### config.mk
export PLATFORM = asap7
export DESIGN_NAME = pipe_hazard_ctrl
export DESIGN_NICKNAME = d
export VERILOG_FILES = /design/src/rtl/pipe_ctrl_pkg.sv /design/src/rtl/hazard_detect.sv /design/src/rtl/pipe_hazard_ctrl.sv
export SDC_FILE = /design/constraint.sdc
export NUM_CORES = 1
export LEC_CHECK = 0
export BUFFER_PORTS_ARGS = -buffer_cell BUFx2_ASAP7_75t_R
export CAP_MARGIN = 20
export CORE_MARGIN = 1
export CORE_UTILIZATION = 48
export CORNER = BC
export DETAILED_ROUTE_END_ITERATION = 8
export PLACE_DENSITY = 0.8
export RECOVER_POWER = 100
export SLEW_MARGIN = 10
export SYNTH_ARGS = -nofsm -noshare
export SYNTH_HDL_FRONTEND = slang
export SYNTH_SLANG_ARGS = --single-unit
### constraint.sdc
# times in ps, capacitances in fF
create_clock -name clk_i -period 222 [get_ports clk_i]
set_input_delay 44.4 -clock clk_i [delete_from_list [all_inputs] [get_ports clk_i]]
set_output_delay 44.4 -clock clk_i [all_outputs]
set_load 2 [all_outputs]
### src/rtl/pipe_ctrl_pkg.sv
// Shared types and constants for the pipeline stall/flush controller.
package pipe_ctrl_pkg;

    typedef enum logic [1:0] {
        IDLE     = 2'd0,
        RUN      = 2'd1,
        MEM_WAIT = 2'd2,
        ERR      = 2'd3
    } state_e;

    localparam logic [4:0] REG_X0 = 5'd0;

endpackage

### src/rtl/hazard_detect.sv
// Combinational load-use and branch-operand hazard terms for the instruction in ID.
module hazard_detect
    import pipe_ctrl_pkg::*;
(
    input  logic [4:0] id_rs1_i,
    input  logic [4:0] id_rs2_i,
    input  logic       id_branch_i,
    input  logic [4:0] ex_rd_i,
    input  logic       ex_regwrite_i,
    input  logic       ex_memread_i,
    input  logic [4:0] mem_rd_i,
    input  logic       mem_memread_i,
    output logic       lu_o,
    output logic       br_o
);

    logic ex_match;
    logic mem_match;

    // x0 never carries a dependency, so a zero destination never matches.
    always_comb begin
        ex_match  = (ex_rd_i  != REG_X0) && ((ex_rd_i  == id_rs1_i) || (ex_rd_i  == id_rs2_i));
        mem_match = (mem_rd_i != REG_X0) && ((mem_rd_i == id_rs1_i) || (mem_rd_i == id_rs2_i));
        lu_o      = ex_memread_i & ex_match;
        br_o      = id_branch_i & ((ex_regwrite_i & ex_match) | (mem_memread_i & mem_match));
    end

endmodule

### src/rtl/pipe_hazard_ctrl.sv
// Central stall/flush controller: start-up sequencing, hazard stalls, memory freeze, timeout error.
// Optional performance counters are enabled with the HAZARD_PERF_CNT_EN macro.
module pipe_hazard_ctrl
    import pipe_ctrl_pkg::*;
#(
    parameter int unsigned MEM_TIMEOUT = 16,
    parameter int unsigned WAIT_W      = $clog2(MEM_TIMEOUT + 1)
) (
    input  logic        clk_i,
    input  logic        rst_i,
    input  logic        start_i,
    input  logic [4:0]  id_rs1_i,
    input  logic [4:0]  id_rs2_i,
    input  logic        id_branch_i,
    input  logic        id_taken_i,
    input  logic [4:0]  ex_rd_i,
    input  logic        ex_regwrite_i,
    input  logic        ex_memread_i,
    input  logic [4:0]  mem_rd_i,
    input  logic        mem_memread_i,
    input  logic        mem_op_i,
    input  logic        dmem_ack_i,
    output logic        dmem_req_o,
    output logic        pc_write_o,
    output logic        if_id_write_o,
    output logic        if_flush_o,
    output logic        id_ex_flush_o,
    output logic        pipe_hold_o,
    output logic        mem_wb_bubble_o,
`ifdef HAZARD_PERF_CNT_EN
    output logic [31:0] stall_cnt_o,
    output logic [31:0] flush_cnt_o,
    output logic [31:0] memwait_cnt_o,
`endif
    output logic        err_o
);

    localparam int unsigned CNT_W = (WAIT_W == 0) ? 1 : WAIT_W;
    localparam bit          TIMEOUT_EN = (MEM_TIMEOUT != 0);
    localparam logic [CNT_W-1:0] WAIT_LAST = CNT_W'((MEM_TIMEOUT == 0) ? 0 : MEM_TIMEOUT - 1);

    state_e            state_q, state_d;
    logic [CNT_W-1:0]  wait_cnt_q, wait_cnt_d;

    logic lu;
    logic br;
    logic ms;
    logic stall;
    logic taken;
    logic active;

    hazard_detect u_hazard_detect (
        .id_rs1_i      (id_rs1_i),
        .id_rs2_i      (id_rs2_i),
        .id_branch_i   (id_branch_i),
        .ex_rd_i       (ex_rd_i),
        .ex_regwrite_i (ex_regwrite_i),
        .ex_memread_i  (ex_memread_i),
        .mem_rd_i      (mem_rd_i),
        .mem_memread_i (mem_memread_i),
        .lu_o          (lu),
        .br_o          (br)
    );

    always_comb begin
        ms     = mem_op_i & ~dmem_ack_i;
        stall  = lu | br;
        taken  = id_branch_i & id_taken_i;
        active = ~rst_i & ((state_q == RUN) | (state_q == MEM_WAIT));

        state_d         = state_q;
        wait_cnt_d      = wait_cnt_q;
        dmem_req_o      = 1'b0;
        pc_write_o      = 1'b0;
        if_id_write_o   = 1'b0;
        if_flush_o      = 1'b0;
        id_ex_flush_o   = 1'b0;
        pipe_hold_o     = 1'b0;
        mem_wb_bubble_o = 1'b0;
        err_o           = 1'b0;

        // Reset overrides the state outputs combinationally so a pending request drops at once.
        if (rst_i) begin
            state_d         = IDLE;
            wait_cnt_d      = '0;
            id_ex_flush_o   = 1'b1;
            mem_wb_bubble_o = 1'b1;
        end else begin
            case (state_q)
                IDLE: begin
                    id_ex_flush_o   = 1'b1;
                    mem_wb_bubble_o = 1'b1;
                    if (start_i) state_d = RUN;
                end
                RUN, MEM_WAIT: begin
                    dmem_req_o = mem_op_i;
                    if (ms) begin
                        pipe_hold_o     = 1'b1;
                        mem_wb_bubble_o = 1'b1;
                    end else if (stall) begin
                        id_ex_flush_o = 1'b1;
                    end else if (taken) begin
                        pc_write_o    = 1'b1;
                        if_id_write_o = 1'b1;
                        if_flush_o    = 1'b1;
                    end else begin
                        pc_write_o    = 1'b1;
                        if_id_write_o = 1'b1;
                    end

                    if (state_q == RUN) begin
                        if (ms) begin
                            state_d    = MEM_WAIT;
                            wait_cnt_d = '0;
                        end
                    end else if (!ms) begin
                        state_d = RUN;
                    end else if (TIMEOUT_EN && (wait_cnt_q == WAIT_LAST)) begin
                        state_d = ERR;
                    end else begin
                        wait_cnt_d = wait_cnt_q + CNT_W'(1);
                    end
                end
                ERR: begin
                    err_o           = 1'b1;
                    pipe_hold_o     = 1'b1;
                    mem_wb_bubble_o = 1'b1;
                end
                default: begin
                    state_d = IDLE;
                end
            endcase
        end
    end

    always_ff @(posedge clk_i) begin
        if (rst_i) begin
            state_q    <= IDLE;
            wait_cnt_q <= '0;
        end else begin
            state_q    <= state_d;
            wait_cnt_q <= wait_cnt_d;
        end
    end

`ifdef HAZARD_PERF_CNT_EN
    logic [31:0] stall_cnt_q, stall_cnt_d;
    logic [31:0] flush_cnt_q, flush_cnt_d;
    logic [31:0] memwait_cnt_q, memwait_cnt_d;

    always_comb begin
        stall_cnt_d   = stall_cnt_q;
        flush_cnt_d   = flush_cnt_q;
        memwait_cnt_d = memwait_cnt_q;
        if (active && !ms && stall && (stall_cnt_q != '1)) stall_cnt_d = stall_cnt_q + 32'd1;
        if (if_flush_o && (flush_cnt_q != '1))              flush_cnt_d = flush_cnt_q + 32'd1;
        if (active && ms && (memwait_cnt_q != '1))          memwait_cnt_d = memwait_cnt_q + 32'd1;
    end

    always_ff @(posedge clk_i) begin
        if (rst_i) begin
            stall_cnt_q   <= '0;
            flush_cnt_q   <= '0;
            memwait_cnt_q <= '0;
        end else begin
            stall_cnt_q   <= stall_cnt_d;
            flush_cnt_q   <= flush_cnt_d;
            memwait_cnt_q <= memwait_cnt_d;
        end
    end

    assign stall_cnt_o   = stall_cnt_q;
    assign flush_cnt_o   = flush_cnt_q;
    assign memwait_cnt_o = memwait_cnt_q;
`endif

endmodule

==> impl_results.md, run 1 <==
* WL/cell at 1.41 um
* Placement row count at 17
* Setup violators final at 0
* Post-Syn Instances at 90
* Total CTS buffers at 3
* Synth cell types at 22
* PD cells at a little over 10000 nW/um^2
* Mapped Nets at 120
* # port buffers at 37
* CP Class: in -> out
* First DRT Iteration DRCs at 8
* YS warnings at 1
* Post-cts hold buffer count at 0
* Proportion of layout cells with a drive suffix above 1 at around 67%
* Period Utilization, post-route at just under 100%
* Path type of the worst min-delay path: in -> reg
* Seq/Total Area, Yosys at a little under a fifth
* Area delta synth->final at 38.5%
* Core Box Area at about 22 um^2
* Status: completed
* Clock-pin slew on the worst setup and hold paths at roughly 11 ps
* Measured slew at the worst slew-check pin at roughly 36 ps
* Final Skew at 1.44 ps
* Max FO, Critical Path at 3
* Initial Utilization at between 50 and 60%
* Fin. max-slew vios at 0
* First-pass GRT wire length at 381 um
* Peak supply drop at 4410 uV
* Total gr overflow at 0
* Ports at 38
* Final Hold Fails at 0
* RSZ-0062 raised after global routing: false
* DRC at 0
* WP data arrival at roughly 170 ps
* Routed WL at about 240 um
* Die Area at around 46 um^2
* Final nets at around 160
* Number of global-route vias before repair at roughly 960
* Final min period at roughly 220 ps
* Antenna viol nets, final at 0
* Vias at a little over 900
* Pre-antenna DRT Iters at 2
* Largest net degree at the start of global routing at 9
* Final hold slack at 23.9 ps
* Hpwl dp at around 210 um
* CTS tree: built
* Max Buffers Root-to-Sink at 2
* Worst-Skew Late Latency at about 28 ps
* Sink Count at 7
* Fmax at approximately 4600 MHz
* Crit start category: input port
* Total GRT Usage at 6.68%
* Max cap viols at 0
* Critical Path RT at 178 ps
* Overall Power at between 0.00015 and 0.0002 W
* Synth Register Bits at 7
* Netlist Area Pre-Place at roughly 11 um^2
* Vias per Instance at around 5.6
* H-tree Lvls at 1
* Die width at about 6.8 um
* # fillers at between 100 and 150
* Avg Inst Size Synth at 0.122 um^2
* RePlAce Congestion at between 0.4 and 0.5
* CTS Root Cell: BUFx2
* Setup crit end kind: output pin
* LEAKAGE at ~11 nW
* Diode count at 0
* Slew margin rel. at between 80 and 90%
* Die Ht at 6.79 um
## cell families after synthesis
| group | after synthesis | synth area share (%) |
|---|---|---|
| compound gates | 20 | 19.3 |
| buf+inv | 11 | 4.64 |
| simple gates | 31 | 27.2 |
| fa+ha+maj | 1 | 1.19 |
| xor+xnor | 20 | 29.1 |
| flops | 7 | 18.5 |
## sequential cells by signal (all words and copies together) (netlist names)
signal,count
state_q,2
wait_cnt_q,5
## through the flow
step / setup slack [ps] / cells / util, % / setup TNS [ps] / instance area (um^2)
after floorplan: 17.5 / 90 / - / 0 / 11.0
after global placement: -0.0478 / 162 / 67.8 / -0.0478 / 14.8
after detailed placement: -2.22 / 162 / 67.8 / -2.22 / 14.8
after CTS: 0.0580 / 166 / 69.4 / 0 / 15.1
after global routing: 0.183 / 167 / 69.9 / 0 / 15.3
final: 4.58 / 167 / 69.9 / 0 / 15.3
## cell usage after synthesis
master	count	share of area [%]
AND2x2	10	7.9
INVx1	10	4.0
XNOR2x2	10	15
XOR2x2	10	15
DFFHQNx1	7	19
AO21x1	6	4.8
OA21x2	6	5.6
AND3x1	4	3.2
NAND2x1	4	3.2
OAI21x1	4	4.2
OR5x1	4	4.2
AND5x1	3	3.2
OA211x2	3	3.2
AND3x2	1	0.93
AOI211x1	1	1.6
BUFx2	1	0.66
MAJx2	1	1.2
NOR2x1	1	0.79
OR2x2	1	0.79
OR3x1	1	0.79
OR3x4	1	1.2
OR4x1	1	0.93
## worst max-delay path: stages
cell and delay [ps]:
BUFx2 13, XOR2x2 20, OR5x1 32, AO21x1 15, AND2x2 17, AND3x1 15
BUFx2 16
## power by group
part	total, W	switching, W	internal [W]
combinational	0.0000658	0.0000252	0.0000407
sequential	0.0000500	0.00000111	0.0000489
clock	0.0000413	0.0000176	0.0000237
## final timing paths
check	start	endpoint	slack, ps	depth (start not counted)
setup / recovery	id_rs1_i[0]	if_id_write_o	5	7
hold reg to reg	wait_cnt_q[4]	wait_cnt_q[4]	41	2
hold / removal	rst_i	state_q[0]	24	2
setup reg to reg	wait_cnt_q[0]	wait_cnt_q[3]	49	5
## cells in the final DEF, fill, tap and decap left out, drive strengths merged
cell	netlist	layout
AO21	6	6
AOI211	1	1
OR4	1	1
OA21	6	6
DFFHQN	7	7
XOR2	10	10
AND3	5	5
MAJ	1	1
XNOR2	10	10
AND2	10	10
BUF	1	44
AND5	3	3
OA211	3	3
INV	10	10
OR2	1	1
NAND2	4	4
OR5	4	4
NOR2	1	1
OAI21	4	4
OR3	2	2
## timing repair
| action | CTS | global route |
|---|---|---|
| setup buffers | 0 | 1 |
| endpoints found under the setup margin | 1 | 1 |
| resized for setup | 3 | 3 |
| pin swaps | 2 | 4 |
| endpoints found under the hold margin | 0 | 0 |
## cell type report
class	instances	area, um^2	share of cell area, %
clock buffers	4	0.292	1.91
inverters	10	0.452	2.96
multi-input cells	72	8.46	55.4
flip-flops and latches	7	2.06	13.5
well taps	34	0.991	6.50
repair buffers	40	3.00	19.7
## routing by layer
metal | share of wire, % | vias up | routed length (um) | global-route usage, %
M7 | 0 | - | 0 | 0
M4 | 10 | 23 | 24 | 3.37
M5 | 5.5 | 0 | 13 | 2.07
M1 | - | 399 | - | -
M2 | 37 | 463 | 88 | 13.6
M3 | 46 | 50 | 108 | 13.5
M6 | 0 | 0 | 0 | 0
Power figures use the tool's default switching activity.
==> inputs of run 2 (changes only) <==
CORE_ASPECT_RATIO = 1.75   (was unset)
CORE_UTILIZATION = 28   (was 48)
PLACE_DENSITY = unset   (was 0.8)
==> impl_results.md, run 2 (synthesized netlist as in run 1, its figures left out) <==
* Status: completed
* First-pass GRT wire length at 440 um (+15%)
* CP Class: in -> out
* Number of global-route vias before repair at 1036 (+8.4%)
* M2 Routed Length at 85 um (-3.4%)
* Clock-pin slew on the worst setup and hold paths at 11 ps (about the same)
* Fin. max-slew vios at 0 (unchanged)
* Final hold slack at 25.2 ps (+1.30 ps)
* Routed WL at 262 um (+11%)
* Placed cell areas at 15.6 um^2 (+5.1%)
* CTS tree: built
* Crit start category: input port
* Total CTS buffers at 3 (unchanged)
* Placement row count at 30 (+13)
* Vias at 938 (+0.32%)
* WP data arrival at 175 ps (+2 ps)
* Most frequent cells in the layout: BUFx2, INVx1, AND2x2, XOR2x2, XNOR2x2
* # port buffers at 37 (unchanged)
* M3 Wirelength at 140 um (+30%)
* Ports at 38 (unchanged)
* CTS Root Cell: BUFx2
* Die Ht at 10.3 um (+52%)
* Antenna viol nets, final at 0 (unchanged)
* Core Util, Final at 42.1% (-28 points)
* Vias per Instance at 4.84 (-14%)
* H-tree Lvls at 1 (unchanged)
* WL/cell at 1.35 um (-4.4%)
* CP peak stage delay at 32 ps (about the same)
* CP max stage cell: OR5x1
* Core Box Area at 38.1 um^2 (+74%)
* CP cell instances: BUFx2 > XOR2x2 > OR5x1 > AO21x1 > AND2x2 > AND3x1 > BUFx2
* Die Area at 69.4 um^2 (+51%)
* Measured slew at the worst slew-check pin at 35.0 ps (-1.19 ps)
* Most common cell after layout, fill and taps aside: BUFx2
* DRC at 0 (unchanged)
* RePlAce Congestion at 0.564 (+16%)
* Total gr overflow at 0 (unchanged)
* Largest net degree at the start of global routing at 9 (unchanged)
* Final min period at 220 ps (+2.26 ps)
* Max FO, Critical Path at 3 (unchanged)
* Slew margin rel. at 89.1% (+0.37 points)
* Area delta synth->final at 45.4%
* Initial Utilization at 28.9% (-22 points)
* Final Hold Fails at 0 (unchanged)
* Critical Path RT at 178 ps (about the same)
* Max Buffers Root-to-Sink at 2 (unchanged)
* First DRT Iteration DRCs at 6 (-2)
* Largest register FFs at 5 (unchanged)
* Routed length on M4 at 26 um (+8.3%)
* # fillers at 203 (+46%)
* Final Skew at 1.11 ps (-0.335 ps)
* Max cap viols at 0 (unchanged)
* Path type of the worst min-delay path: in -> reg
* Diode count at 0 (unchanged)
* Hpwl dp at 238 um (+14%)
* LEAKAGE at 10.9 nW (-0.33%)
* Design Area, Final at 16.0 um^2 (+5.0%)
* Sink Count at 7 (unchanged)
* Setup_tns at 0 ps (unchanged)
* Setup violators final at 0 (unchanged)
* Max layer used: M5
* Total GRT Usage at 5.01% (-1.7 points)
* Peak supply drop at 2780 uV (-37%)
* PD cells at 9860 nW/um^2 (-4.3%)
* RSZ-0062 raised after global routing: true
* Final nets at 165 (+0.61%)
* Setup crit end kind: output pin
* Proportion of layout cells with a drive suffix above 1 at 65.7% (-1.2 points)
* Worst-Skew Late Latency at 27 ps (about the same)
* Overall Power at 0.000158 W (+0.42%)
* Reg with most FFs: wait_cnt_q
* Period Utilization, post-route at 99.0% (+1.0 points)
* Pre-antenna DRT Iters at 4 (+2)
* Delay-heaviest family, CP: simple AND/OR/NAND/NOR gates
* Fmax at 4550 MHz (-1.0%)
* Biggest regs: wait_cnt_q (5), state_q (2)
* Most used cell, CP: BUFx2
* Buf/Inv on CP at 2 (unchanged)
* Die width at 6.74 um (-0.72%)
-- run 2: cell type report --
type	instances	area, um^2	area share, %
sequential	7	2.04	12.8
clock buffer	4	0.292	1.82
multi-input combinational	72	8.46	52.8
timing repair buffer	41	3.03	18.9
inverter	10	0.437	2.73
tap	60	1.75	10.9
-- run 2: through the flow --
stage | instances | setup WS (ps)
after floorplan | 90 | 17.5
after global placement | 188 | -2.01
after global routing | 194 | -1.29
final | 194 | 2.33
after detailed placement | 188 | -2.99
after CTS | 194 | 1.52
-- run 2: repair_timing --
| item | 4_1_cts | 5_1_grt |
|---|---|---|
| pin swaps | 3 | 0 |
| endpoints found under the hold margin | 0 | 0 |
| hold buffers | 0 | 0 |
| endpoints found under the setup margin | 1 | 2 |
| resized for setup | 1 | 0 |
| setup buffers | 2 | 0 |
-- run 2: power breakdown --
group | internal (W) | switching (W)
Clock | 0.0000237 | 0.0000179
Sequential | 0.0000487 | 0.000000909
Combinational | 0.0000405 | 0.0000260
-- run 2: layer usage --
metal	vias up	track usage, %
M7	-	0
M6	0	0
M5	0	2.11
M4	12	2.91
M3	50	10.7
M2	475	8.47
M1	401	-
-- run 2: worst paths after layout --
check	cells past startpoint	end	slack, ps	startpoint
setup reg to reg	5	wait_cnt_q[3]	51	wait_cnt_q[0]
hold / removal	2	state_q[0]	25	rst_i
hold reg to reg	2	wait_cnt_q[4]	43	wait_cnt_q[4]
setup / recovery	7	if_id_write_o	2	id_rs2_i[0]
==> inputs of run 3 (changes only) <==
CORE_MARGIN = 2   (was 1)
==> impl_results.md, run 3 (synthesized netlist as in run 1, its figures left out) <==
* Die Ht at 12.3 um (+19%)
* Proportion of layout cells with a drive suffix above 1 at 65.7% (unchanged)
* Final Skew at 1.51 ps (+0.409 ps)
* R2R Setup Slk at 52 ps (+2 ps)
* WL/cell at 1.59 um (+18%)
* Fin cells at 194 (unchanged)
* Hold path endpoint: state_q[0]
* Area occupied by multi-input gates at 8.46 um^2 (unchanged)
* Peak supply drop at 3440 uV (+24%)
* Final min period at 218 ps (-1.79 ps)
* FF-to-FF Start: wait_cnt_q[0]
* CP cell instances: BUFx2 > XOR2x2 > OR5x1 > AO21x1 > AND2x2 > AND3x1 > BUFx2
* Hold Path Cell Cnt at 2 (unchanged)
* CTS Root Cell: BUFx2
* RePlAce Congestion at 0.575 (+1.9%)
* CP Class: in -> out
* CP peak stage delay at 32 ps (about the same)
* Antenna viol nets, final at 0 (unchanged)
* H-tree Lvls at 1 (unchanged)
* Fin. max-slew vios at 0 (unchanged)
* Final nets at 165 (unchanged)
* CP max stage cell: OR5x1
* Crit start category: input port
* Path type of the worst min-delay path: in -> reg
* Critical R2R Capture: wait_cnt_q[3]
* WP data arrival at 173 ps (-2 ps)
* Die Area at 107 um^2 (+55%)
* Sink Count at 7 (unchanged)
* FF+latch area at 2.04 um^2 (unchanged)
* Int Power at 0.000114 W (+0.54%)
* Core Box Area at 37.6 um^2 (-1.1%)
* Number of global-route vias before repair at 1052 (+1.5%)
* Sw frac at 28.3% (-0.085 points)
* PD cells at 9840 nW/um^2 (-0.22%)
* DRC at 0 (unchanged)
* # port buffers at 37 (unchanged)
* Core Util, Final at 42.8% (+0.76 points)
* Max FO, Critical Path at 3 (unchanged)
* RSZ-0062 raised after global routing: false
* Largest register FFs at 5 (unchanged)
* First DRT Iteration DRCs at 14 (+8)
* Slew margin rel. at 89.2% (+0.15 points)
* Setup crit end kind: output pin
* # fillers at 228 (+12%)
* Diode count at 0 (unchanged)
* Setup violators final at 0 (unchanged)
* Ports at 38 (unchanged)
* Max cap viols at 0 (unchanged)
* Most used cell, CP: BUFx2
* Post-cts hold buffer count at 0 (unchanged)
* Pre-antenna DRT Iters at 4 (unchanged)
* Routed WL at 309 um (+18%)
* Vias per Instance at 4.83 (-0.11%)
* Vias at 937 (-0.11%)
* Cell count of the worst reg-to-reg path at 5 (unchanged)
* Biggest regs: wait_cnt_q (5), state_q (2)
* Measured slew at the worst slew-check pin at 34.5 ps (-0.475 ps)
* Delay-heaviest family, CP: simple AND/OR/NAND/NOR gates
* Gate power share at 42.4% (+0.3 points)
* Critical Path RT at 178 ps (about the same)
* First-pass GRT wire length at 489 um (+11%)
* Total CTS buffers at 3 (unchanged)
* Reg with most FFs: wait_cnt_q
* CTS tree: built
* Final Hold Fails at 0 (unchanged)
* Flop pwr share at 31.3% (-0.2 points)
* Total gr overflow at 0 (unchanged)
* Hpwl dp at 280 um (+17%)
* Die width at 8.74 um (+30%)
* Clk pwr share at 26.3% (about the same)
* Most frequent cells in the layout: BUFx2, INVx1, AND2x2, XOR2x2, XNOR2x2
* Area delta synth->final at 46.4%
* Period Utilization, post-route at 98.1% (-0.81 points)
* Buf/Inv on CP at 2 (unchanged)
* LEAKAGE at 11.0 nW (+1.0%)
* Largest net degree at the start of global routing at 9 (unchanged)
* Placed insts at 188 (unchanged)
* Status: completed
* NetSw at 0.0000449 W (+0.12%)
* Total GRT Usage at 3.59% (-1.4 points)
* Placement row count at 30 (unchanged)
* Fmax at 4590 MHz (+0.82%)
* Hold Startpoint: rst_i
* Clock-pin slew on the worst setup and hold paths at 11 ps (about the same)
* Most common cell after layout, fill and taps aside: BUFx2
* Worst-Skew Late Latency at 27 ps (about the same)
* Max Buffers Root-to-Sink at 2 (unchanged)
* Initial Utilization at 29.3% (+0.34 points)
run 3: worst max path at each step:
stage | startpoint | cells past startpoint | slack, ps | end
global placement | ex_rd_i[2] | 7 | -2 | if_flush_o
finish | id_rs2_i[0] | 7 | 4 | if_id_write_o
global route | ex_rd_i[0] | 7 | 0.1 | if_id_write_o
floorplan | id_rs2_i[0] | 6 | 18 | pc_write_o
CTS | id_rs2_i[0] | 7 | 0.3 | if_flush_o
detailed placement | ex_rd_i[2] | 7 | -3 | if_flush_o
run 3: metrics by stage:
| step | worst slack (ps) | total power [W] | hold slack [ps] | setup TNS, ps | instance area (um^2) |
|---|---|---|---|---|---|
| 2_1_floorplan | 17.5 | 0.0000932 | 39.7 | 0 | 11.0 |
| 3_3_place_gp | -2.20 | 0.000117 | 41.9 | -2.20 | 15.6 |
| 3_5_place_dp | -2.87 | 0.000117 | 41.3 | -2.87 | 15.6 |
| 4_1_cts | 0.274 | 0.000159 | 24.3 | 0 | 16.1 |
| 5_1_grt | 0.119 | 0.000163 | 25.3 | 0 | 16.1 |
| 6_report | 4.12 | 0.000158 | 25.3 | 0 | 16.1 |
run 3: power by group through the flow:
stage | clock network, W | logic [W] | registers, W
after floorplan | 0 | 0.0000421 | 0.0000511
after global placement | 0 | 0.0000658 | 0.0000513
after detailed placement | 0 | 0.0000660 | 0.0000513
after CTS | 0.0000420 | 0.0000673 | 0.0000497
after global routing | 0.0000435 | 0.0000700 | 0.0000497
final | 0.0000417 | 0.0000672 | 0.0000496
run 3: final cells by class:
cell class	count	share of cell area (%)
Clock buffer	4	1.81
Timing Repair Buffer	41	19.5
Sequential cell	7	12.7
Multi-Input combinational cell	72	52.5
Tap cell	60	10.9
Inverter	10	2.71
run 3: timing repair:
item                       CTS  global route
pin swaps                    3             4
setup endpoints to repair    1             3
setup buffers                2             0
gates resized for setup      2             4
run 3: routing by layer:
metal  global-route usage (%)  wire length (um)
M7                          0                 0
M6                          0                 0
M5                       1.20                10
M4                       3.54                56
M3                       8.23               166
M2                       4.54                76
